This run uses the IHP SG13G2 PDK with a modified .lib file. The gates' delay, capacitance and power values were changed, so the results differ from those of the original IHP SG13G2. The other PDK files (.lef, .gds, wire RC) are unchanged.

$ cat config.mk
export PLATFORM = ihp-sg13g2
export DESIGN_NAME = req_slice
export DESIGN_NICKNAME = d
export VERILOG_FILES = /design/src/rtl/req_slice_pkg.sv /design/src/rtl/req_slice_wdog.sv /design/src/rtl/req_slice.sv
export SDC_FILE = /design/constraint.sdc
export NUM_CORES = 1
export LEC_CHECK = 0
export CORE_ASPECT_RATIO = 0.5
export CORE_MARGIN = 25
export CORE_UTILIZATION = 35
export CTS_CLUSTER_SIZE = 7
export DETAILED_ROUTE_END_ITERATION = 8
export DONT_BUFFER_PORTS = 1
export GPL_TIMING_DRIVEN = 0
export LIB_FILES = /design/modified/sg13g2_stdcell_typ_1p20V_25C.lib
export PLACE_DENSITY = 0.5
export RECOVER_POWER = 100
export SLEW_MARGIN = 20
export SYNTH_ARGS = -nofsm -noshare
export SYNTH_HDL_FRONTEND = slang
export SYNTH_HIERARCHICAL = 1
export SYNTH_SLANG_ARGS = --single-unit
$ cat constraint.sdc
create_clock -name clk -period 2.4 [get_ports clk]
set_clock_uncertainty 0.1 [all_clocks]
set_input_delay 0 -clock clk [delete_from_list [all_inputs] [get_ports clk]]
set_output_delay 0 -clock clk [all_outputs]
set_load 0.03 [all_outputs]
$ cat src/rtl/req_slice_pkg.sv
// req_slice_pkg: shared bus types, FSM state encoding and field-width helpers for req_slice.
package req_slice_pkg;

    // BUS_D carries {valid, addr, wdata, wstrb}; BUS_I carries {valid, addr}.
    typedef enum logic {
        BUS_I = 1'b0,
        BUS_D = 1'b1
    } bus_type_e;

    typedef enum logic [1:0] {
        IDLE = 2'd0,
        BUSY = 2'd1,
        RESP = 2'd2
    } state_e;

    // Response layout is {rdata, ready}.
    localparam int RESP_READY_BIT = 0;

    function automatic int req_w(bus_type_e t, int aw, int dw);
        return 1 + aw + ((t == BUS_D) ? dw + dw / 8 : 0);
    endfunction

    function automatic int resp_w(int dw);
        return dw + 1;
    endfunction

    // valid is always the MSB of a request.
    function automatic int req_valid_bit(bus_type_e t, int aw, int dw);
        return req_w(t, aw, dw) - 1;
    endfunction

endpackage

$ cat src/rtl/req_slice_wdog.sv
// req_slice_wdog: saturating access watchdog counter.
//   clk, rst (async active-low) : clock and reset
//   clr                         : restart the count at zero (wins over en)
//   en                          : advance the count by one
//   expired                     : count has reached its all-ones value
module req_slice_wdog #(
    parameter int W = 8
) (
    input  logic clk,
    input  logic rst,
    input  logic clr,
    input  logic en,
    output logic expired
);

    logic [W-1:0] cnt;

    assign expired = &cnt;

    always_ff @(posedge clk or negedge rst) begin
        if (!rst)
            cnt <= '0;
        else if (clr)
            cnt <= '0;
        else if (en && !expired)
            cnt <= cnt + W'(1);
    end

endmodule

$ cat src/rtl/req_slice.sv
// req_slice: registered single-outstanding-transaction slice between merge and a shared slave.
//   clk     : clock
//   rst     : asynchronous active-low reset
//   m_req   : request from merge, valid in the MSB
//   m_resp  : registered response to merge, {rdata, ready}
//   s_req   : registered request held stable towards the slave
//   s_resp  : slave response, {rdata, ready}
//   timeout : one-cycle pulse alongside a watchdog-aborted response
module req_slice
    import req_slice_pkg::*;
#(
    parameter bus_type_e TYPE      = BUS_D,
    parameter int        ADDR_W    = 32,
    parameter int        DATA_W    = 32,
    parameter int        TIMEOUT_W = 8,
    localparam int       REQ_W     = req_w(TYPE, ADDR_W, DATA_W),
    localparam int       RESP_W    = resp_w(DATA_W)
) (
    input  logic              clk,
    input  logic              rst,
    input  logic [REQ_W-1:0]  m_req,
    output logic [RESP_W-1:0] m_resp,
    output logic [REQ_W-1:0]  s_req,
    input  logic [RESP_W-1:0] s_resp,
    output logic              timeout
);

    localparam int VALID = req_valid_bit(TYPE, ADDR_W, DATA_W);

    state_e state;
    logic   expired;
    logic   s_ready;

    assign s_ready = s_resp[RESP_READY_BIT];

    generate
        if (TIMEOUT_W > 0) begin : g_wdog
            req_slice_wdog #(.W(TIMEOUT_W)) u_wdog (
                .clk     (clk),
                .rst     (rst),
                .clr     (state == IDLE && m_req[VALID]),
                .en      (state == BUSY && !s_ready),
                .expired (expired)
            );
        end else begin : g_no_wdog
            assign expired = 1'b0;
        end
    endgenerate

    // s_req is the request register itself, so the slave sees a frozen copy
    // of the accepted request and reset clears valid without a clock edge.
    always_ff @(posedge clk or negedge rst) begin
        if (!rst) begin
            state   <= IDLE;
            s_req   <= '0;
            m_resp  <= '0;
            timeout <= 1'b0;
        end else begin
            case (state)
                IDLE: begin
                    if (m_req[VALID]) begin
                        s_req <= m_req;
                        state <= BUSY;
                    end
                end
                BUSY: begin
                    // A real slave answer takes priority over a same-cycle expiry.
                    if (s_ready) begin
                        s_req[VALID] <= 1'b0;
                        m_resp       <= {s_resp[RESP_W-1:1], 1'b1};
                        state        <= RESP;
                    end else if (expired) begin
                        s_req[VALID] <= 1'b0;
                        m_resp       <= {{DATA_W{1'b1}}, 1'b1};
                        timeout      <= 1'b1;
                        state        <= RESP;
                    end
                end
                default: begin
                    m_resp  <= '0;
                    timeout <= 1'b0;
                    state   <= IDLE;
                end
            endcase
        end
    end

endmodule

$ cat ihp-sg13g2_excerpts/config.mk
# Excerpt of ihp-sg13g2/config.mk
# The design's config.mk overrides what is set with ?=.
export DONT_USE_CELLS += \
sg13g2_lgcp_1 \
sg13g2_sighold \
sg13g2_slgcp_1 \
sg13g2_dfrbp_2
export IO_PLACER_V ?= Metal2
export IO_PLACER_H ?= Metal3
export MIN_ROUTING_LAYER    ?= Metal2
export MAX_ROUTING_LAYER    ?= Metal5
$ cat ihp-sg13g2_excerpts/tech.lef
# Excerpt of ihp-sg13g2/lef/sg13g2_tech.lef
LAYER Metal2
  TYPE ROUTING ;
  DIRECTION VERTICAL ;
  PITCH 0.48 ;
  WIDTH 0.20 ;
END Metal2
LAYER Metal3
  TYPE ROUTING ;
  DIRECTION HORIZONTAL ;
  PITCH 0.42 ;
  WIDTH 0.20 ;
END Metal3
LAYER Metal4
  TYPE ROUTING ;
  DIRECTION VERTICAL ;
  PITCH 0.48 ;
  WIDTH 0.20 ;
END Metal4
LAYER Metal5
  TYPE ROUTING ;
  DIRECTION HORIZONTAL ;
  PITCH 0.42 ;
  WIDTH 0.20 ;
END Metal5
# Excerpt of ihp-sg13g2/lef/sg13g2_stdcell.lef
SITE CoreSite
  CLASS CORE ;
  SIZE 0.48 BY 3.78 ;
END CoreSite
$ cat ihp-sg13g2_excerpts/setRC.tcl
# Excerpt of ihp-sg13g2/setRC.tcl
# kohm/um and pF/um, for estimates until the routed wires are extracted.
set_layer_rc -layer Metal2 -resistance 2.53519E-03 -capacitance 1.69121E-04
set_layer_rc -layer Metal3 -resistance 1.54329E-03 -capacitance 1.82832E-04
set_layer_rc -layer Metal4 -resistance 6.31424E-04 -capacitance 1.66454E-04
set_layer_rc -layer Metal5 -resistance 6.84051E-04 -capacitance 8.57431E-05
set_wire_rc -signal -resistance 2.07259E-03 -capacitance 1.73072E-04
set_wire_rc -clock -resistance 2.48603E-03 -capacitance 1.44812E-04
$ cat ihp-sg13g2_excerpts/modified/cells.lib
/* modified .lib: these are not the original PDK's values */
/* An excerpt, not the whole library; the values are the modified ones that the flow read. It holds,
   for a selection of cell families, the type with the most instances after synthesis of run 1. Some
   cells of the worst setup path after layout of run 1 are included. Delay tables are given for some
   arcs of that path, cut to the rows and columns near its slews and loads. Of an arc's conditions,
   only those that set its delay on the path are kept. Further tables are examples, with their first
   few index points only. Other cells, attributes and tables are omitted. */
/* /design/modified/sg13g2_stdcell_typ_1p20V_25C.lib (modified) */
library (sg13g2_stdcell_typ_1p20V_25C) {
  delay_model : table_lookup;
  capacitive_load_unit (1,pf);
  leakage_power_unit : "1pW";
  time_unit : "1ns";
  voltage_unit : "1V";
  nom_voltage : 1.2;
  power_lut_template (POWER_7x7ds1) {
    variable_1 : input_transition_time;
    variable_2 : total_output_net_capacitance;
  }
  lu_table_template (TIMING_DELAY_7x7ds1) {
    variable_1 : input_net_transition;
    variable_2 : total_output_net_capacitance;
  }
  power_lut_template (passive_POWER_7x1ds1) {
    variable_1 : input_transition_time;
  }
  cell (sg13g2_a221oi_1) {
    area : 14.5152;
    cell_leakage_power : 197.32;
    pin (Y) {
      direction : "output";
      function : "!((A1*A2)+(B1*B2)+C1)";
      timing () {
        related_pin : "A2";
        timing_sense : negative_unate;
        timing_type : combinational;
        when : "(A1 * B1 * !B2 * !C1)";
        cell_rise (TIMING_DELAY_7x7ds1) {
          index_1 ("0.0186, 0.0966, 0.174");
          index_2 ("0.001, 0.0234");
          values ( \
            "0.124552, 0.334193", \
            "0.156332, 0.367293", \
            "0.177922, 0.391883" \
          );
        }
      }
      internal_power () {
        related_pin : "C1";
        rise_power (POWER_7x7ds1) {
          index_1 ("0.0186, 0.0966, 0.174");
          index_2 ("0.001, 0.0234, 0.039");
          values ( \
            "0.0024282, 0.0026318, 0.00263247", \
            "0.00233485, 0.00247608, 0.00249862", \
            "0.00242255, 0.00247931, 0.00245985" \
          );
        }
      }
    }
    pin (A1) {
      direction : "input";
      capacitance : 0.00225458;
    }
    pin (A2) {
      direction : "input";
      capacitance : 0.00228188;
    }
    pin (B1) {
      direction : "input";
      capacitance : 0.00222264;
    }
    pin (B2) {
      direction : "input";
      capacitance : 0.00229565;
    }
    pin (C1) {
      direction : "input";
      capacitance : 0.00217048;
    }
  }
  cell (sg13g2_and2_1) {
    area : 9.072;
    cell_leakage_power : 143.114;
    pin (X) {
      direction : "output";
      function : "(A*B)";
    }
    pin (A) {
      direction : "input";
      capacitance : 0.00261884;
    }
    pin (B) {
      direction : "input";
      capacitance : 0.0026122;
    }
  }
  cell (sg13g2_and3_1) {
    area : 12.7008;
    pin (X) {
      direction : "output";
      function : "(A*B*C)";
      timing () {
        related_pin : "B";
        timing_sense : positive_unate;
        timing_type : combinational;
        cell_rise (TIMING_DELAY_7x7ds1) {
          index_1 ("0.0966, 0.174");
          index_2 ("0.0234, 0.039");
          values ( \
            "0.236864, 0.287628", \
            "0.26497, 0.315848" \
          );
        }
      }
    }
    pin (A) {
      direction : "input";
      capacitance : 0.00261179;
    }
    pin (B) {
      direction : "input";
      capacitance : 0.00258984;
    }
    pin (C) {
      direction : "input";
      capacitance : 0.00259815;
    }
  }
  cell (sg13g2_and4_1) {
    area : 14.5152;
    pin (X) {
      direction : "output";
      function : "(A*B*C*D)";
      timing () {
        related_pin : "B";
        timing_sense : positive_unate;
        timing_type : combinational;
        cell_rise (TIMING_DELAY_7x7ds1) {
          index_1 ("0.0966, 0.174");
          index_2 ("0.001, 0.0234");
          values ( \
            "0.180603, 0.276627", \
            "0.207644, 0.305348" \
          );
        }
      }
    }
    pin (A) {
      direction : "input";
      capacitance : 0.00244086;
    }
    pin (B) {
      direction : "input";
      capacitance : 0.00257066;
    }
    pin (C) {
      direction : "input";
      capacitance : 0.00256593;
    }
    pin (D) {
      direction : "input";
      capacitance : 0.00257412;
    }
  }
  cell (sg13g2_buf_1) {
    area : 7.2576;
    pin (X) {
      direction : "output";
      function : "A";
      timing () {
        related_pin : "A";
        timing_sense : positive_unate;
        timing_type : combinational;
        cell_fall (TIMING_DELAY_7x7ds1) {
          index_1 ("0.0186, 0.0966");
          index_2 ("0.001, 0.0234, 0.039");
          values ( \
            "0.0574411, 0.117601, 0.155624", \
            "0.0931746, 0.154928, 0.193023" \
          );
        }
      }
    }
    pin (A) {
      direction : "input";
      capacitance : 0.00208232;
    }
  }
  cell (sg13g2_buf_16) {
    area : 45.36;
    cell_leakage_power : 2590.68;
    pin (X) {
      direction : "output";
      function : "A";
    }
    pin (A) {
      direction : "input";
      capacitance : 0.0156859;
    }
  }
  cell (sg13g2_dfrbpq_1) {
    area : 48.9888;
    cell_leakage_power : 1015.93;
    pin (Q) {
      direction : "output";
      function : "IQ";
      timing () {
        related_pin : "CLK";
        timing_sense : non_unate;
        timing_type : rising_edge;
        cell_rise (TIMING_DELAY_7x7ds1) {
          index_1 ("0.0186, 0.0966");
          index_2 ("0.001, 0.0234, 0.039");
          values ( \
            "0.179759, 0.254789, 0.304603", \
            "0.222965, 0.298657, 0.348604" \
          );
        }
      }
    }
    pin (CLK) {
      direction : "input";
      capacitance : 0.00232653;
      internal_power () {
        rise_power (passive_POWER_7x1ds1) {
          index_1 ("0.0186, 0.0966");
          values ( \
            "0.00883744, 0.0085284" \
          );
        }
      }
    }
    pin (D) {
      direction : "input";
      capacitance : 0.00119248;
    }
    pin (RESET_B) {
      direction : "input";
      capacitance : 0.00427279;
    }
    ff (IQ,IQN) {
      clear : "RESET_B'";
      clocked_on : "CLK";
      next_state : "D";
    }
  }
  cell (sg13g2_dlygate4sd3_1) {
    area : 16.3296;
    pin (X) {
      direction : "output";
      function : "A";
      timing () {
        related_pin : "A";
        timing_sense : positive_unate;
        timing_type : combinational;
        cell_rise (TIMING_DELAY_7x7ds1) {
          index_1 ("0.0966, 0.174, 0.3294");
          index_2 ("0.001, 0.0234");
          values ( \
            "0.420379, 0.505336", \
            "0.453085, 0.537951", \
            "0.502873, 0.587938" \
          );
        }
      }
    }
    pin (A) {
      direction : "input";
      capacitance : 0.00138161;
    }
  }
  cell (sg13g2_inv_1) {
    area : 5.4432;
    cell_leakage_power : 126.636;
    pin (Y) {
      direction : "output";
      function : "!(A)";
      timing () {
        related_pin : "A";
        timing_sense : negative_unate;
        timing_type : combinational;
        cell_rise (TIMING_DELAY_7x7ds1) {
          index_1 ("0.0186, 0.0966");
          index_2 ("0.001, 0.0234, 0.039");
          values ( \
            "0.0287906, 0.118856, 0.179392", \
            "0.0557668, 0.178331, 0.241279" \
          );
        }
      }
    }
    pin (A) {
      direction : "input";
      capacitance : 0.00312552;
    }
  }
  cell (sg13g2_mux2_2) {
    area : 19.9584;
    cell_leakage_power : 562.911;
    pin (X) {
      direction : "output";
      function : "(!S*A0)+(S*A1)";
      timing () {
        related_pin : "A0";
        timing_sense : positive_unate;
        timing_type : combinational;
        cell_rise (TIMING_DELAY_7x7ds1) {
          index_1 ("0.0186, 0.0966, 0.174");
          index_2 ("0.001, 0.0468");
          values ( \
            "0.101713, 0.189571", \
            "0.144289, 0.232652", \
            "0.175219, 0.265438" \
          );
        }
      }
      internal_power () {
        related_pin : "S";
        rise_power (POWER_7x7ds1) {
          index_1 ("0.0186, 0.0966");
          index_2 ("0.001, 0.0468");
          values ( \
            "0.0115492, 0.012243", \
            "0.0115198, 0.0121646" \
          );
        }
      }
    }
    pin (A0) {
      direction : "input";
      capacitance : 0.00263348;
    }
    pin (A1) {
      direction : "input";
      capacitance : 0.00273151;
    }
    pin (S) {
      direction : "input";
      capacitance : 0.00479007;
    }
  }
  cell (sg13g2_nand3_1) {
    area : 9.072;
    cell_leakage_power : 95.0314;
    pin (Y) {
      direction : "output";
      function : "!(A*B*C)";
      timing () {
        related_pin : "A";
        timing_sense : negative_unate;
        timing_type : combinational;
        cell_rise (TIMING_DELAY_7x7ds1) {
          index_1 ("0.0186, 0.0966");
          index_2 ("0.001, 0.0234, 0.039");
          values ( \
            "0.0307423, 0.107265, 0.159151", \
            "0.059153, 0.158842, 0.212396" \
          );
        }
      }
    }
    pin (A) {
      direction : "input";
      capacitance : 0.0024766;
    }
    pin (B) {
      direction : "input";
      capacitance : 0.00258816;
    }
    pin (C) {
      direction : "input";
      capacitance : 0.00256209;
    }
  }
  cell (sg13g2_nor2_1) {
    area : 7.2576;
    cell_leakage_power : 88.7281;
    pin (Y) {
      direction : "output";
      function : "!(A+B)";
      timing () {
        related_pin : "A";
        timing_sense : negative_unate;
        timing_type : combinational;
        cell_rise (TIMING_DELAY_7x7ds1) {
          index_1 ("0.0186, 0.0966");
          index_2 ("0.001, 0.0234");
          values ( \
            "0.0427869, 0.176375", \
            "0.0669228, 0.208121" \
          );
        }
      }
    }
    pin (A) {
      direction : "input";
      capacitance : 0.00228051;
    }
    pin (B) {
      direction : "input";
      capacitance : 0.00218929;
    }
  }
  cell (sg13g2_o21ai_1) {
    area : 9.072;
    cell_leakage_power : 186.161;
    pin (Y) {
      direction : "output";
      function : "!((A1+A2)*B1)";
      timing () {
        related_pin : "A2";
        timing_sense : negative_unate;
        timing_type : combinational;
        cell_fall (TIMING_DELAY_7x7ds1) {
          index_1 ("0.0186, 0.0966");
          index_2 ("0.001, 0.0234, 0.039");
          values ( \
            "0.0412885, 0.140357, 0.207753", \
            "0.0656939, 0.177178, 0.245445" \
          );
        }
      }
    }
    pin (A1) {
      direction : "input";
      capacitance : 0.00306811;
    }
    pin (A2) {
      direction : "input";
      capacitance : 0.00303995;
    }
    pin (B1) {
      direction : "input";
      capacitance : 0.00292076;
    }
  }
}
The following results are with the modified .lib, not the original.
* Cells and area after synthesis of run 1, for the excerpt's cell types
Instances and area:
- dfrbpq_1 | count 113, area 5535.7 µm²
- inv_1 | count 67, area 364.7 µm²
- mux2_2 | count 60, area 1197.5 µm²
- a221oi_1 | count 32, area 464.5 µm²
- buf_16 | count 7, area 317.5 µm²
- nor2_1 | count 6, area 43.5 µm²
- buf_1 | count 5, area 36.3 µm²
- o21ai_1 | count 4, area 36.3 µm²
- and2_1 | count 3, area 27.2 µm²
- nand3_1 | count 3, area 27.2 µm²
- and4_1 | count 2, area 29.0 µm²
- and3_1 | count 2, area 25.4 µm²
- types not in the excerpt (14) | count 49, area 562.5 µm²
- all cells | count 353, area 8667.4 µm²

* Slew, load and delay along the final worst setup path of run 1
With extracted wires. A load is pins plus wire; the timer also models wire resistance, so a delay can differ from the table's value at that load.
Launch: kind reg2reg, launch clock arrival 0.3881 ns
Arc by arc:
- dfrbpq_1 | arc CLK -> Q, transitions rise -> rise, wire delay to the input 0.0000 ns, slew at the input 0.0250 ns, fanout 5, output load 0.0201 pF, arc delay 0.2472 ns, arrival at the output 0.6353 ns
- and3_1 | arc B -> X, transitions rise -> rise, wire delay to the input 0.0004 ns, slew at the input 0.1024 ns, fanout 6, output load 0.0261 pF, arc delay 0.2477 ns, arrival at the output 0.8834 ns
- and4_1 | arc B -> X, transitions rise -> rise, wire delay to the input 0.0004 ns, slew at the input 0.1352 ns, fanout 3, output load 0.0132 pF, arc delay 0.2468 ns, arrival at the output 1.1306 ns
- o21ai_1 | arc A2 -> Y, transitions rise -> fall, wire delay to the input 0.0002 ns, slew at the input 0.0889 ns, fanout 1, output load 0.0030 pF, arc delay 0.0731 ns, arrival at the output 1.2038 ns
- buf_1 | arc A -> X, transitions fall -> fall, wire delay to the input 0.0000 ns, slew at the input 0.0511 ns, fanout 6, output load 0.0228 pF, arc delay 0.1315 ns, arrival at the output 1.3353 ns
- buf_1 | arc A -> X, transitions fall -> fall, wire delay to the input 0.0003 ns, slew at the input 0.0851 ns, fanout 3, output load 0.0121 pF, arc delay 0.1183 ns, arrival at the output 1.4539 ns
- buf_1 | arc A -> X, transitions fall -> fall, wire delay to the input 0.0001 ns, slew at the input 0.0514 ns, fanout 8, output load 0.0342 pF, arc delay 0.1594 ns, arrival at the output 1.6135 ns
- a221oi_1 | arc A2 -> Y, transitions fall -> rise, wire delay to the input 0.0003 ns, slew at the input 0.1214 ns, fanout 1, output load 0.0052 pF, arc delay 0.2032 ns, arrival at the output 1.8169 ns
- dlygate4sd3_1 | arc A -> X, transitions rise -> rise, wire delay to the input 0.0000 ns, slew at the input 0.1408 ns, fanout 1, output load 0.0058 pF, arc delay 0.4573 ns, arrival at the output 2.2743 ns
At the end point: arrival 2.2744 ns, data required time 2.5461 ns, path slack 0.2717 ns

The following results are with the modified .lib, not the original.
==> results.md, run 1 <==
- R2R Setup Slk: 270 ps
- Detailed-route wire length per cell: 40.7 microns
- Gpl congestion: between 0.5 and 0.6
- Leak: 1.20 uW
- P_int: ~5300 uW
- Final hold vios: 0
- Crit path time final: 2130 ps
- Max Clk Rate: between 0.4 and 0.5 GHz
- TAP cells: 0
- Core Util, Final: between 50 and 60%
- # nets final: about 650
- R2R depth: 8
- # hold bufs at CTS: 101
- Post-Route WL: 22,700 microns
- Grt ovf: 0
- Top-area cell type share of the netlist area: a little under two thirds
- Req. time, crit path: about 2600 ps
- CP dominant cell by count: buf_1
- Antenna violations before repair: 0
- Tightest Pin Transition: around 1500 ps
- Largest net degree at the start of global routing: 114
- # IOs: 207
- Share of cells above drive strength 1: 23.8%
- Die Y: 161 microns
- Most common cell after layout, fill and taps aside: dlygate4sd3_1
- Setup repair after global routing missed its margin: no
- Nature of the critical path endpoint: flop
- Mapped Cells: 353
- DP HPWL: 15,500 microns
- Number of max-cap violations: 1
- Dpl cell area: 8800 sq um
- Initial drt markers: around 320
- Synthesized Nets: 457
- Metal2 WL: 14,800 microns
- DR pass1 iterations: 4
- Leading area contributor after synthesis: dfrbpq_1
- Failing checks: max-capacitance violations, max-fanout violations
- P per Cell Area: 609 nW/um^2
- Final WS setup: 272 ps
- Port Buf Inserts: 0
- Metal4 routed WL: 578 microns
- Top area cells in the synthesized netlist: dfrbpq_1, mux2_2, a221oi_1, inv_1, buf_16
- Yosys warnings: 4
- Relative slew margins: 40.2%
- Die Area: 44,000 sq um
- Max-fanout violation count: 2
- Synth Register Bits: 113
- Post-CTS sizing: 0
- Register area: 5540 sq um
- Row count: 29
- Final setup vio count: 0
- Area growth from synthesis to layout: 41.6%
- DRC: 0
- Max FO, Critical Path: 8
- FF-to-FF End: m_resp[17]
- Max stage delay cell, worst path: dlygate4sd3_1
- Setup TNS Final: 0 ps
- Critical path arrival: between 2000 and 2500 ps
- Clock tree buffer depth: 3
- Antenna diode count: 0
- CTS Sinks: 113
- Design area: between 10,000 and 15,000 sq um
- Starting density of the core: 35.7%
- Dpl ws: 723 ps
- Vias in the first global route: between 3,000 and 4,000
- Startpoint types: flop
- Via density per instance: 6.33
- Syn Std Cell Area: 8670 sq um
- Die Wd: 273 microns
- Maximum vdd drop: between 10 and 15 mV
- Outcome: finished with violations
- Commonest non-fill, non-tap cells in the layout: dlygate4sd3_1, dfrbpq_1, inv_1
- Worst-path clk slew: 30 ps
- Sw frac: 28.5%
- Inserted Clock Buffers: 49
- Switching power: 2130 uW
- Detail Route Antenna Nets: 0
- Total power: 7470 uW
- Multi-input logic area: about 2300 sq um
- Clk pwr share: 34.5%
- Worst hold start: m_req[59]
- Synthesized area per cell: between 20 and 25 sq um
- Latest clock arrival within the worst-skew pair: just under 400 ps
- Fill count: roughly 1,300
- Comb pwr share: 13.0%
- WHS Endpoint: s_req[59]
- Synth cell types: 26
- Hold WC Path Type: in2reg
- Final Cycle Share: 88.7%
- Postcts setup bufs: 0
- First-pass GRT wire length: about 32,000 microns
- Hold Crit Depth: 2
- Max Slew Vio Count: 0
- CP Cell Sequence: and3_1 -> and4_1 -> o21ai_1 -> buf_1 -> buf_1 -> buf_1 -> a221oi_1 -> dlygate4sd3_1
- Reg-to-reg startpoint: g_wdog.u_wdog/cnt[6]
- Vias: 3,532
- Crit-path max cell delay: 460 ps
- CORE AREA: 24,300 sq um
- Worst setup path class: reg2reg
- CTS Root Cell: buf_8
- CTS tree: built
- H-tree depth: 5
- Sequential Power Share: between 50% and 60%
- Register area share after synthesis: 63.9%
- Total track usage: 6.65%
- Metal3 wire length: around 7300 microns
-- sequential cells by signal (all words and copies together), names as in the netlist --
| name | flops |
|---|---|
| state | 2 |
| g_wdog.u_wdog/cnt | 8 |
| m_resp | 33 |
| s_req | 69 |
| timeout | 1 |
-- worst max-delay path, delay by kind of cell (launching register included) --
| family | cells | cell delay, ps |
|---|---|---|
| buf+inv | 4 | 870 |
| compound gates | 2 | 270 |
| flops | 1 | 250 |
| simple gates | 2 | 500 |
-- power by group through the flow --
stage	logic, uW	clock network [uW]	registers (uW)
5_1_grt	1060	2720	4000
4_1_cts	949	2610	3930
3_3_place_gp	681	0	3930
6_report	970	2580	3920
3_5_place_dp	748	0	3930
2_1_floorplan	613	0	3690
-- layout make-up --
type / count / area share (%)
sequential: 113 / 45.1
multi-input combinational: 152 / 18.8
timing repair buffer: 141 / 17.4
clock buffer: 64 / 13.4
inverter: 68 / 3.06
buffer: 20 / 2.29
-- synth_stat cells --
library cell  instances
mux2_1                9
nand3b_1              1
nand4_1               2
buf_8                 1
nor3_2                1
buf_2                 7
a221oi_1             32
dfrbpq_1            113
o21ai_1               4
buf_16                7
nor2b_1               4
inv_4                 1
inv_1                67
nor2_1                6
nor3_1                5
a21oi_1              12
and4_2                1
and3_1                2
nand2b_1              2
and4_1                2
and2_1                3
nand3_1               3
and2_2                1
buf_1                 5
nand2_1               2
mux2_2               60
-- worst max-delay path by stage --
stage | startpoint | to | slack [ps] | cells after the start
4_1_cts | g_wdog.u_wdog/cnt[6] | m_resp[17] | 390 | 8
3_5_place_dp | state[1] | g_wdog.u_wdog/cnt[6] | 720 | 7
5_1_grt | g_wdog.u_wdog/cnt[6] | m_resp[17] | 130 | 8
3_3_place_gp | state[1] | g_wdog.u_wdog/cnt[6] | 870 | 6
2_1_floorplan | state[1] | g_wdog.u_wdog/cnt[6] | 1050 | 6
6_report | g_wdog.u_wdog/cnt[6] | m_resp[17] | 270 | 8
-- metrics by stage --
stage | std cells | hold slack, ps
finish | 558 | 57.0
global route | 558 | 30.2
CTS | 536 | -356
detailed placement | 371 | 33.8
global placement | 353 | 33.8
floorplan | 353 | 11.6
-- layer usage --
metal | global-route usage, % | vias to the layer above | share of wire (%)
Metal1 | - | 1718 | -
Metal2 | 19.7 | 1743 | 65
Metal3 | 8.05 | 71 | 32
Metal4 | 0.158 | 0 | 2.5
Metal5 | 0 | - | 0
-- cell families (layout without fill, tap and decap cells) --
family          Yosys count  after routing  synth area share, %
compound gates           48             48                 7.03
buf+inv                  88            293                 9.42
flops                   113            113                 63.9
mux                      69             69                 15.7
simple gates             35             35                 3.98
Note: power is estimated with default switching activity, not from simulation.
==> inputs of run 2 (changes only) <==
--- a/config.mk
+++ b/config.mk
@@ -5,6 +5,8 @@
 export SDC_FILE = /design/constraint.sdc
 export NUM_CORES = 1
 export LEC_CHECK = 0
+export CELL_PAD_IN_SITES_DETAIL_PLACEMENT = 1
+export CELL_PAD_IN_SITES_GLOBAL_PLACEMENT = 1
 export CORE_ASPECT_RATIO = 0.5
 export CORE_MARGIN = 25
 export CORE_UTILIZATION = 35
@@ -13,10 +15,9 @@
 export DONT_BUFFER_PORTS = 1
 export GPL_TIMING_DRIVEN = 0
 export LIB_FILES = /design/modified/sg13g2_stdcell_typ_1p20V_25C.lib
-export PLACE_DENSITY = 0.5
+export PLACE_DENSITY = 0.6
 export RECOVER_POWER = 100
 export SLEW_MARGIN = 20
 export SYNTH_ARGS = -nofsm -noshare
 export SYNTH_HDL_FRONTEND = slang
-export SYNTH_HIERARCHICAL = 1
 export SYNTH_SLANG_ARGS = --single-unit
The following results are with the modified .lib, not the original.
==> run 2 against run 1 <==
The flow still finishes with violations (max-capacitance violations, max-fanout violations); sequential share of layout area grew 0.067 points; utilization down 0.72 points; first-iteration DRC count shrank 35%; area after synthesis increased by 2.6%; count of clock-buffer cells in the layout unchanged; total power fell by 0.97%; largest power group unchanged.
==> results.md, run 2 <==
- Outcome: finished with violations
- Failing checks: max-capacitance violations, max-fanout violations
- Clock tree buffer depth: 3 (unchanged)
- CORE AREA: 24,600 sq um (+1.3%)
- Synth Register Bits: 113 (unchanged)
- Inserted Clock Buffers: 49 (unchanged)
- Max reg flops: 69 (unchanged)
- Worst-path clk slew: 30 ps (about the same)
- Post-synth top cells: dfrbpq_1, nor2_1, mux2_1
- Final setup vio count: 0 (unchanged)
- Switching power: 2180 uW (+2.2%)
- Leak: 1.15 uW (-4.5%)
- Startpoint types: flop
- Min Hold Slack: 58.0 ps (+1.02 ps)
- Max Slew Vio Count: 0 (unchanged)
- Relative slew margins: 41.0% (+0.87 points)
- Worst setup path class: reg2reg
- # IOs: 207 (unchanged)
- Most flops, register: s_req
- Max-fanout violation count: 2 (unchanged)
- Antenna diode count: 0 (unchanged)
- CTS Root Cell: buf_8
- Leading area contributor after synthesis: dfrbpq_1
- P_int: 5220 uW (-2.2%)
- Hold WC Path Type: in2reg
- Row count: 29 (unchanged)
- DP HPWL: 16,800 microns (+8.1%)
- Yosys warnings: 1 (-3)
- Commonest non-fill, non-tap cells in the layout: dlygate4sd3_1, dfrbpq_1, nor2_1
- Register area share after synthesis: 62.3% (-1.6 points)
- Design area: 12,300 sq um (-0.15%)
- Synthesized area per cell: 23.3 sq um (-4.9%)
- Post-Route WL: 23,900 microns (+5.2%)
- Starting density of the core: 36.1% (+0.46 points)
- Most common cell after layout, fill and taps aside: dlygate4sd3_1
- Max FO, Critical Path: 8 (unchanged)
- CTS tree: built
- CP Cell Sequence: buf_4 -> buf_1 -> nand2_1 -> buf_1 -> nor2_1 -> dlygate4sd3_1 -> nor4_1 -> dlygate4sd3_1
- Critical path buffers and inverters: 5 (+1)
- Crit-path max cell delay: 450 ps (about the same)
- Die Area: 44,800 sq um (+2.0%)
- Initial drt markers: 208 (-35%)
- Clk pwr share: 34.8% (+0.3 points)
- Antenna violations before repair: 0 (unchanged)
- Top Family by Delay on Critical Path: buffers and inverters
- Maximum vdd drop: 12.5 mV (+15%)
- Grt ovf: 0 (unchanged)
- Synthesized Nets: 485 (+6.1%)
- H-tree depth: 5 (unchanged)
- Final Cycle Share: 83.5% (-5.2 points)
- Nature of the critical path endpoint: flop
- Mapped Cells: 381 (+7.9%)
- Vias in the first global route: 3,841 (+4.6%)
- Final hold vios: 0 (unchanged)
- Vias: 3,614 (+2.3%)
- Top area cells in the synthesized netlist: dfrbpq_1, mux2_1, nor2_1, nor4_2, buf_8
- Area growth from synthesis to layout: 37.8%
- # nets final: 677 (+4.3%)
- Port Buf Inserts: 0 (unchanged)
- Synth cell types: 28 (+7.7%)
- Post-CTS sizing: 0 (unchanged)
- Dpl cell area: 9040 sq um (+2.8%)
- Number of max-cap violations: 1 (unchanged)
- Largest net degree at the start of global routing: 114 (unchanged)
- Top-area cell type share of the netlist area: 62.3% (-1.6 points)
- CTS Sinks: 113 (unchanged)
- Regs by FF count: s_req: 69 flops, m_resp: 33 flops, g_wdog.u_wdog.cnt: 8 flops
- Share of cells above drive strength 1: 12.1% (-12 points)
- Sw frac: 29.4% (+0.91 points)
- Max Clk Rate: 0.499 GHz (+6.3%)
- Setup TNS Final: 0 ps (unchanged)
- Req. time, crit path: 2550 ps (about the same)
- DRC: 0 (unchanged)
- Tightest Pin Transition: 1480 ps (-21.9 ps)
- P per Cell Area: 604 nW/um^2 (-0.82%)
- Max stage delay cell, worst path: dlygate4sd3_1
- Syn Std Cell Area: 8890 sq um (+2.6%)
- Total track usage: 6.86% (+0.21 points)
- DR pass1 iterations: 4 (unchanged)
- Detail Route Antenna Nets: 0 (unchanged)
- Latest clock arrival within the worst-skew pair: 380 ps (about the same)
- Critical path arrival: 2150 ps (-120 ps)
- Gpl congestion: 0.548 (-3.4%)
- Total power: 7400 uW (-0.97%)
- Most common cell in the synthesized netlist: dfrbpq_1
- Comb pwr share: 11.9% (-1.1 points)
- Detailed-route wire length per cell: 40.8 microns (+0.21%)
- First-pass GRT wire length: 33,900 microns (+5.9%)
- Sequential Power Share: 53.3% (+0.8 points)
- TAP cells: 0 (unchanged)
- Die Wd: 275 microns (+1.1%)
- Setup repair after global routing missed its margin: no
- Die Y: 163 microns (+0.89%)
- Top FF cell, synth: dfrbpq_1
- Crit path time final: 2000 ps (-125 ps)
- Via density per instance: 6.17 (-2.6%)
-- run 2: changes by cell type after synthesis, sizes merged, moves of 3 or more --
cell and change:
inv -64, a221oi -31, nor2 +93, buf +3
nor4 +33, a21oi -7
-- run 2: final cells by class --
class	instances	area [sq um]
fill	1471	12400
sequential	113	5540
multi-input combinational	241	2750
timing repair buffer	141	2100
clock buffer	64	1640
buffer	23	207
inverter	4	21.8
-- run 2: worst paths after layout --
path / start / depth (start not counted) / endpoint / slack (ps)
worst min-delay path: s_resp[5] / 3 / m_resp[5] / 60
worst min register to register: g_wdog.u_wdog.cnt[1] / 2 / g_wdog.u_wdog.cnt[1] / 260
max in group asynchronous: rst / 2 / s_req[35] / 650
min in group asynchronous: rst / 2 / s_req[12] / 1460
worst max-delay path: state[0] / 8 / m_resp[8] / 400
worst max register to register: state[0] / 8 / m_resp[8] / 400
-- run 2: metrics by stage --
stage	util [%]	setup slack, ps	instances
finish	49.8	397	586
global route	49.8	253	586
CTS	50.1	371	567
detailed placement	36.7	501	402
global placement	36.1	1100	381
floorplan	-	1230	381
-- run 2: cell families after synthesis --
group                  after synthesis  synth area share [%]
AND/OR/NAND/NOR                    160                  18.9
flip-flops                         113                  62.3
multiplexers                        69                  14.1
buffers and inverters               27                  3.43
AO/OA/AOI/OAI                       11                  1.22
XOR/XNOR                             1                 0.163
-- run 2: routing by layer --
layer / wire [microns] / part of all wire (%) / vias to the layer above / global-route usage, %
Metal5: 8 / 0.033 / - / 0
Metal4: 249 / 1.0 / 3 / 0
Metal3: 7460 / 31 / 35 / 7.81
Metal2: 16200 / 68 / 1764 / 21.3
Metal1: - / - / 1812 / -
-- run 2: what timing repair did --
action	CTS	global route
setup buffers	0	0
hold endpoints to repair	226	137
hold buffers	101	18
-- run 2: power by group through the flow --
stage,logic [uW],clock network [uW],registers (uW)
after floorplan,588,0,3710
after global placement,671,0,3950
after detailed placement,759,0,3960
after CTS,897,2610,3960
after global routing,986,2720,4030
final,882,2580,3940
-- run 2: worst min-delay path: stages --
cell           delay, ps
dlygate4sd3_1        390
nor2_1                60
nor4_1                50
==> inputs of run 3 (changes only) <==
--- a/config.mk
+++ b/config.mk
@@ -5,6 +5,7 @@
 export SDC_FILE = /design/constraint.sdc
 export NUM_CORES = 1
 export LEC_CHECK = 0
+export ABC_AREA = 1
 export CELL_PAD_IN_SITES_DETAIL_PLACEMENT = 1
 export CELL_PAD_IN_SITES_GLOBAL_PLACEMENT = 1
 export CORE_ASPECT_RATIO = 0.5
@@ -15,7 +16,7 @@
 export DONT_BUFFER_PORTS = 1
 export GPL_TIMING_DRIVEN = 0
 export LIB_FILES = /design/modified/sg13g2_stdcell_typ_1p20V_25C.lib
-export PLACE_DENSITY = 0.6
+export PLACE_DENSITY = 0.62
 export RECOVER_POWER = 100
 export SLEW_MARGIN = 20
 export SYNTH_ARGS = -nofsm -noshare
==> constraint.sdc (replaced) <==
create_clock -name clk -period 1.8 [get_ports clk]
set_clock_uncertainty 0.1 [all_clocks]
set_input_delay 0 -clock clk [delete_from_list [all_inputs] [get_ports clk]]
set_output_delay 0 -clock clk [all_outputs]
set_load 0.03 [all_outputs]
The following results are with the modified .lib, not the original.
==> run 3 against run 2 <==
The run ends with max-fanout violations unresolved; global-route usage barely moved; register-to-register slack got worse by 220 ps; fmax up 24%; final cell count is 7.2% lower; clock power grew 33%; largest cell class unchanged; highest routed layer is now Metal4.
==> results.md, run 3 <==
- # placed instances: 371 (-7.7%)
- Final hold vios: 0 (unchanged)
- Latest clock arrival within the worst-skew pair: 380 ps (about the same)
- Outcome: finished with violations
- Startpoint types: flop
- Hold WC Path Type: in2reg
- Vias: 3,391 (-6.2%)
- Most common cell after layout, fill and taps aside: dfrbpq_1
- Register area share after synthesis: 65.7% (+3.5 points)
- Leak: 1.08 uW (-6.1%)
- Die Wd: 269 microns (-2.2%)
- CTS Root Cell: buf_8
- CP Cell Sequence: nor2_1 -> nand2_1 -> buf_1 -> buf_2 -> buf_1 -> buf_1 -> mux2_1
- Final Cycle Share: 90.0% (+6.5 points)
- Total track usage: 6.91% (+0.050 points)
- Antenna diode count: 0 (unchanged)
- P per Cell Area: 916 nW/um^2 (+52%)
- R2R depth: 7 (-1)
- Worst-path clk slew: 30 ps (about the same)
- Synth cell types: 20 (-29%)
- DP HPWL: 16,000 microns (-4.6%)
- Relative slew margins: 70.2% (+29 points)
- DR pass1 iterations: 4 (unchanged)
- Setup repair after global routing missed its margin: no
- Commonest non-fill, non-tap cells in the layout: dfrbpq_1, dlygate4sd3_1, mux2_1
- Crit path depth: 7 (-1)
- Clock tree buffer depth: 3 (unchanged)
- Share of cells above drive strength 1: 15.1% (+3.0 points)
- CTS Sinks: 113 (unchanged)
- Worst setup path class: reg2reg
- Post-synth top cells: dfrbpq_1, mux2_1, o21ai_1
- R2R Setup Slk: 180 ps (-220 ps)
- Grt ovf: 0 (unchanged)
- H-tree depth: 5 (unchanged)
- Row count: 28 (-3.4%)
- Mapped Cells: 356 (-6.6%)
- Top area cells in the synthesized netlist: dfrbpq_1, mux2_1, o21ai_1, inv_1, buf_16
- Inserted Clock Buffers: 49 (unchanged)
- Die Y: 160 microns (-1.8%)
- Crit-path max cell delay: 290 ps (-160 ps)
- Syn Std Cell Area: 8420 sq um (-5.3%)
- Req. time, crit path: 1940 ps (-610 ps)
- Setup TNS Final: 0 ps (unchanged)
- Max stage delay cell, worst path: buf_1
- First-pass GRT wire length: 32,800 microns (-3.2%)
- Detail Route Antenna Nets: 0 (unchanged)
- Regs by FF count: s_req: 69 flops, m_resp: 33 flops, g_wdog.u_wdog.cnt: 8 flops
- Initial drt markers: 163 (-22%)
- Synthesized area per cell: 23.7 sq um (+1.4%)
- Vias in the first global route: 3,700 (-3.7%)
- Worst setup path endpoint: s_req[67]
- Final cell count without fillers: 544 (-7.2%)
- Critical path buffers and inverters: 4 (-1)
- Area growth from synthesis to layout: 39.8%
- Antenna violations before repair: 0 (unchanged)
- Top-area cell type share of the netlist area: 65.7% (+3.5 points)
- Synth Register Bits: 113 (unchanged)
- Max Slew Vio Count: 0 (unchanged)
- Nature of the critical path endpoint: flop
- Max reg flops: 69 (unchanged)
- TAP cells: 0 (unchanged)
- Final WS setup: 181 ps (-216 ps)
- Synthesized Nets: 460 (-5.2%)
- Die Area: 43,000 sq um (-4.0%)
- # IOs: 207 (unchanged)
- Dpl ws: 69.7 ps (-431 ps)
- Detailed-route wire length per cell: 42.1 microns (+3.2%)
- Top FF cell, synth: dfrbpq_1
- Setup crit start: state[1]
- CORE AREA: 23,200 sq um (-5.9%)
- Yosys warnings: 1 (unchanged)
- Most common cell in the synthesized netlist: dfrbpq_1
- Max Clk Rate: 0.618 GHz (+24%)
- Max-fanout violation count: 2 (unchanged)
- Largest net degree at the start of global routing: 114 (unchanged)
- Post-Route WL: 22,900 microns (-4.2%)
- Tightest Pin Transition: 747 ps (-732 ps)
- FF-to-FF End: s_req[67]
- Top Family by Delay on Critical Path: buffers and inverters
- Via density per instance: 6.23 (+1.1%)
- # nets final: 635 (-6.2%)
- Gpl congestion: 0.551 (+0.53%)
- Critical path arrival: 1760 ps (-390 ps)
- Postcts setup bufs: 0 (unchanged)
- CP dominant cell by count: buf_1
- Number of max-cap violations: 0 (-1)
- Final setup vio count: 0 (unchanged)
- DRC: 0 (unchanged)
- Leading area contributor after synthesis: dfrbpq_1
- Crit path time final: 1620 ps (-384 ps)
- Max FO, Critical Path: 8 (unchanged)
- Maximum vdd drop: 9.52 mV (-24%)
- CTS tree: built
- Most flops, register: s_req
- Starting density of the core: 36.4% (+0.25 points)
- Port Buf Inserts: 0 (unchanged)
- Failing checks: max-fanout violations
- Reg-to-reg startpoint: state[1]
-- run 3: per-stage QoR --
stage / area [sq um] / hold slack (ps) / util (%) / power, uW
after floorplan: 8420 / 11.6 / - / 6620
after global placement: 8420 / 49.9 / 36.4 / 7150
after detailed placement: 8530 / 51.5 / 36.8 / 7330
after CTS: 11800 / -341 / 51.0 / 10900
after global routing: 11800 / 41.7 / 50.8 / 11300
final: 11800 / 63.6 / 50.8 / 10800
-- run 3: cell families after synthesis --
kind of cell | after synthesis | synth area share [%]
AOI/OAI and AO/OA | 71 | 7.71
and+or+nand+nor | 44 | 4.46
buffers and inverters | 60 | 7.47
DFF | 113 | 65.7
muxes | 68 | 14.6
-- run 3: area by class of cell --
class,instances,area (sq um)
multi-input cells,183,2260
fillers,1354,11400
repair buffers,124,1870
plain buffers,18,232
inverters,42,236
clock buffers,64,1640
flip-flops and latches,113,5540
-- run 3: worst register-to-register path, stage delays in order, from the launching register on --
cell and delay (ps):
dfrbpq_1 250, nor2_1 90, nand2_1 60, buf_1 100, buf_2 160, buf_1 160
buf_1 290, mux2_1 280
-- run 3: where the power goes --
group | switching [uW] | internal, uW | total (uW)
Sequential | 1680 | 4020 | 5700
Clock | 953 | 2480 | 3430
Combinational | 739 | 916 | 1650
Total | 3380 | 7410 | 10800
-- run 3: layer usage --
layer | wire length (microns) | GRT usage (%) | part of all wire [%]
Metal5 | 0 | 0 | 0
Metal4 | 351 | 0.180 | 1.5
Metal3 | 7360 | 8.25 | 32
Metal2 | 15200 | 20.6 | 66
-- run 3: how the worst min path moves through the flow --
stage               from              endpoint  slack (ps)  cells after the start
3_3_place_gp   s_resp[7]             m_resp[7]          50                      2
5_1_grt         m_req[5]              s_req[5]          40                      2
6_report       m_req[41]             s_req[41]          60                      2
3_5_place_dp   m_req[47]             s_req[47]          50                      1
4_1_cts              rst             s_req[17]        -340                      0
2_1_floorplan        rst  g_wdog.u_wdog.cnt[0]          10                      0
-- run 3: what timing repair did --
item                                    CTS  global route
endpoints found under the hold margin   225           131
hold buffers                            101             6
resized for setup                         0             2
endpoints found under the setup margin    0            32
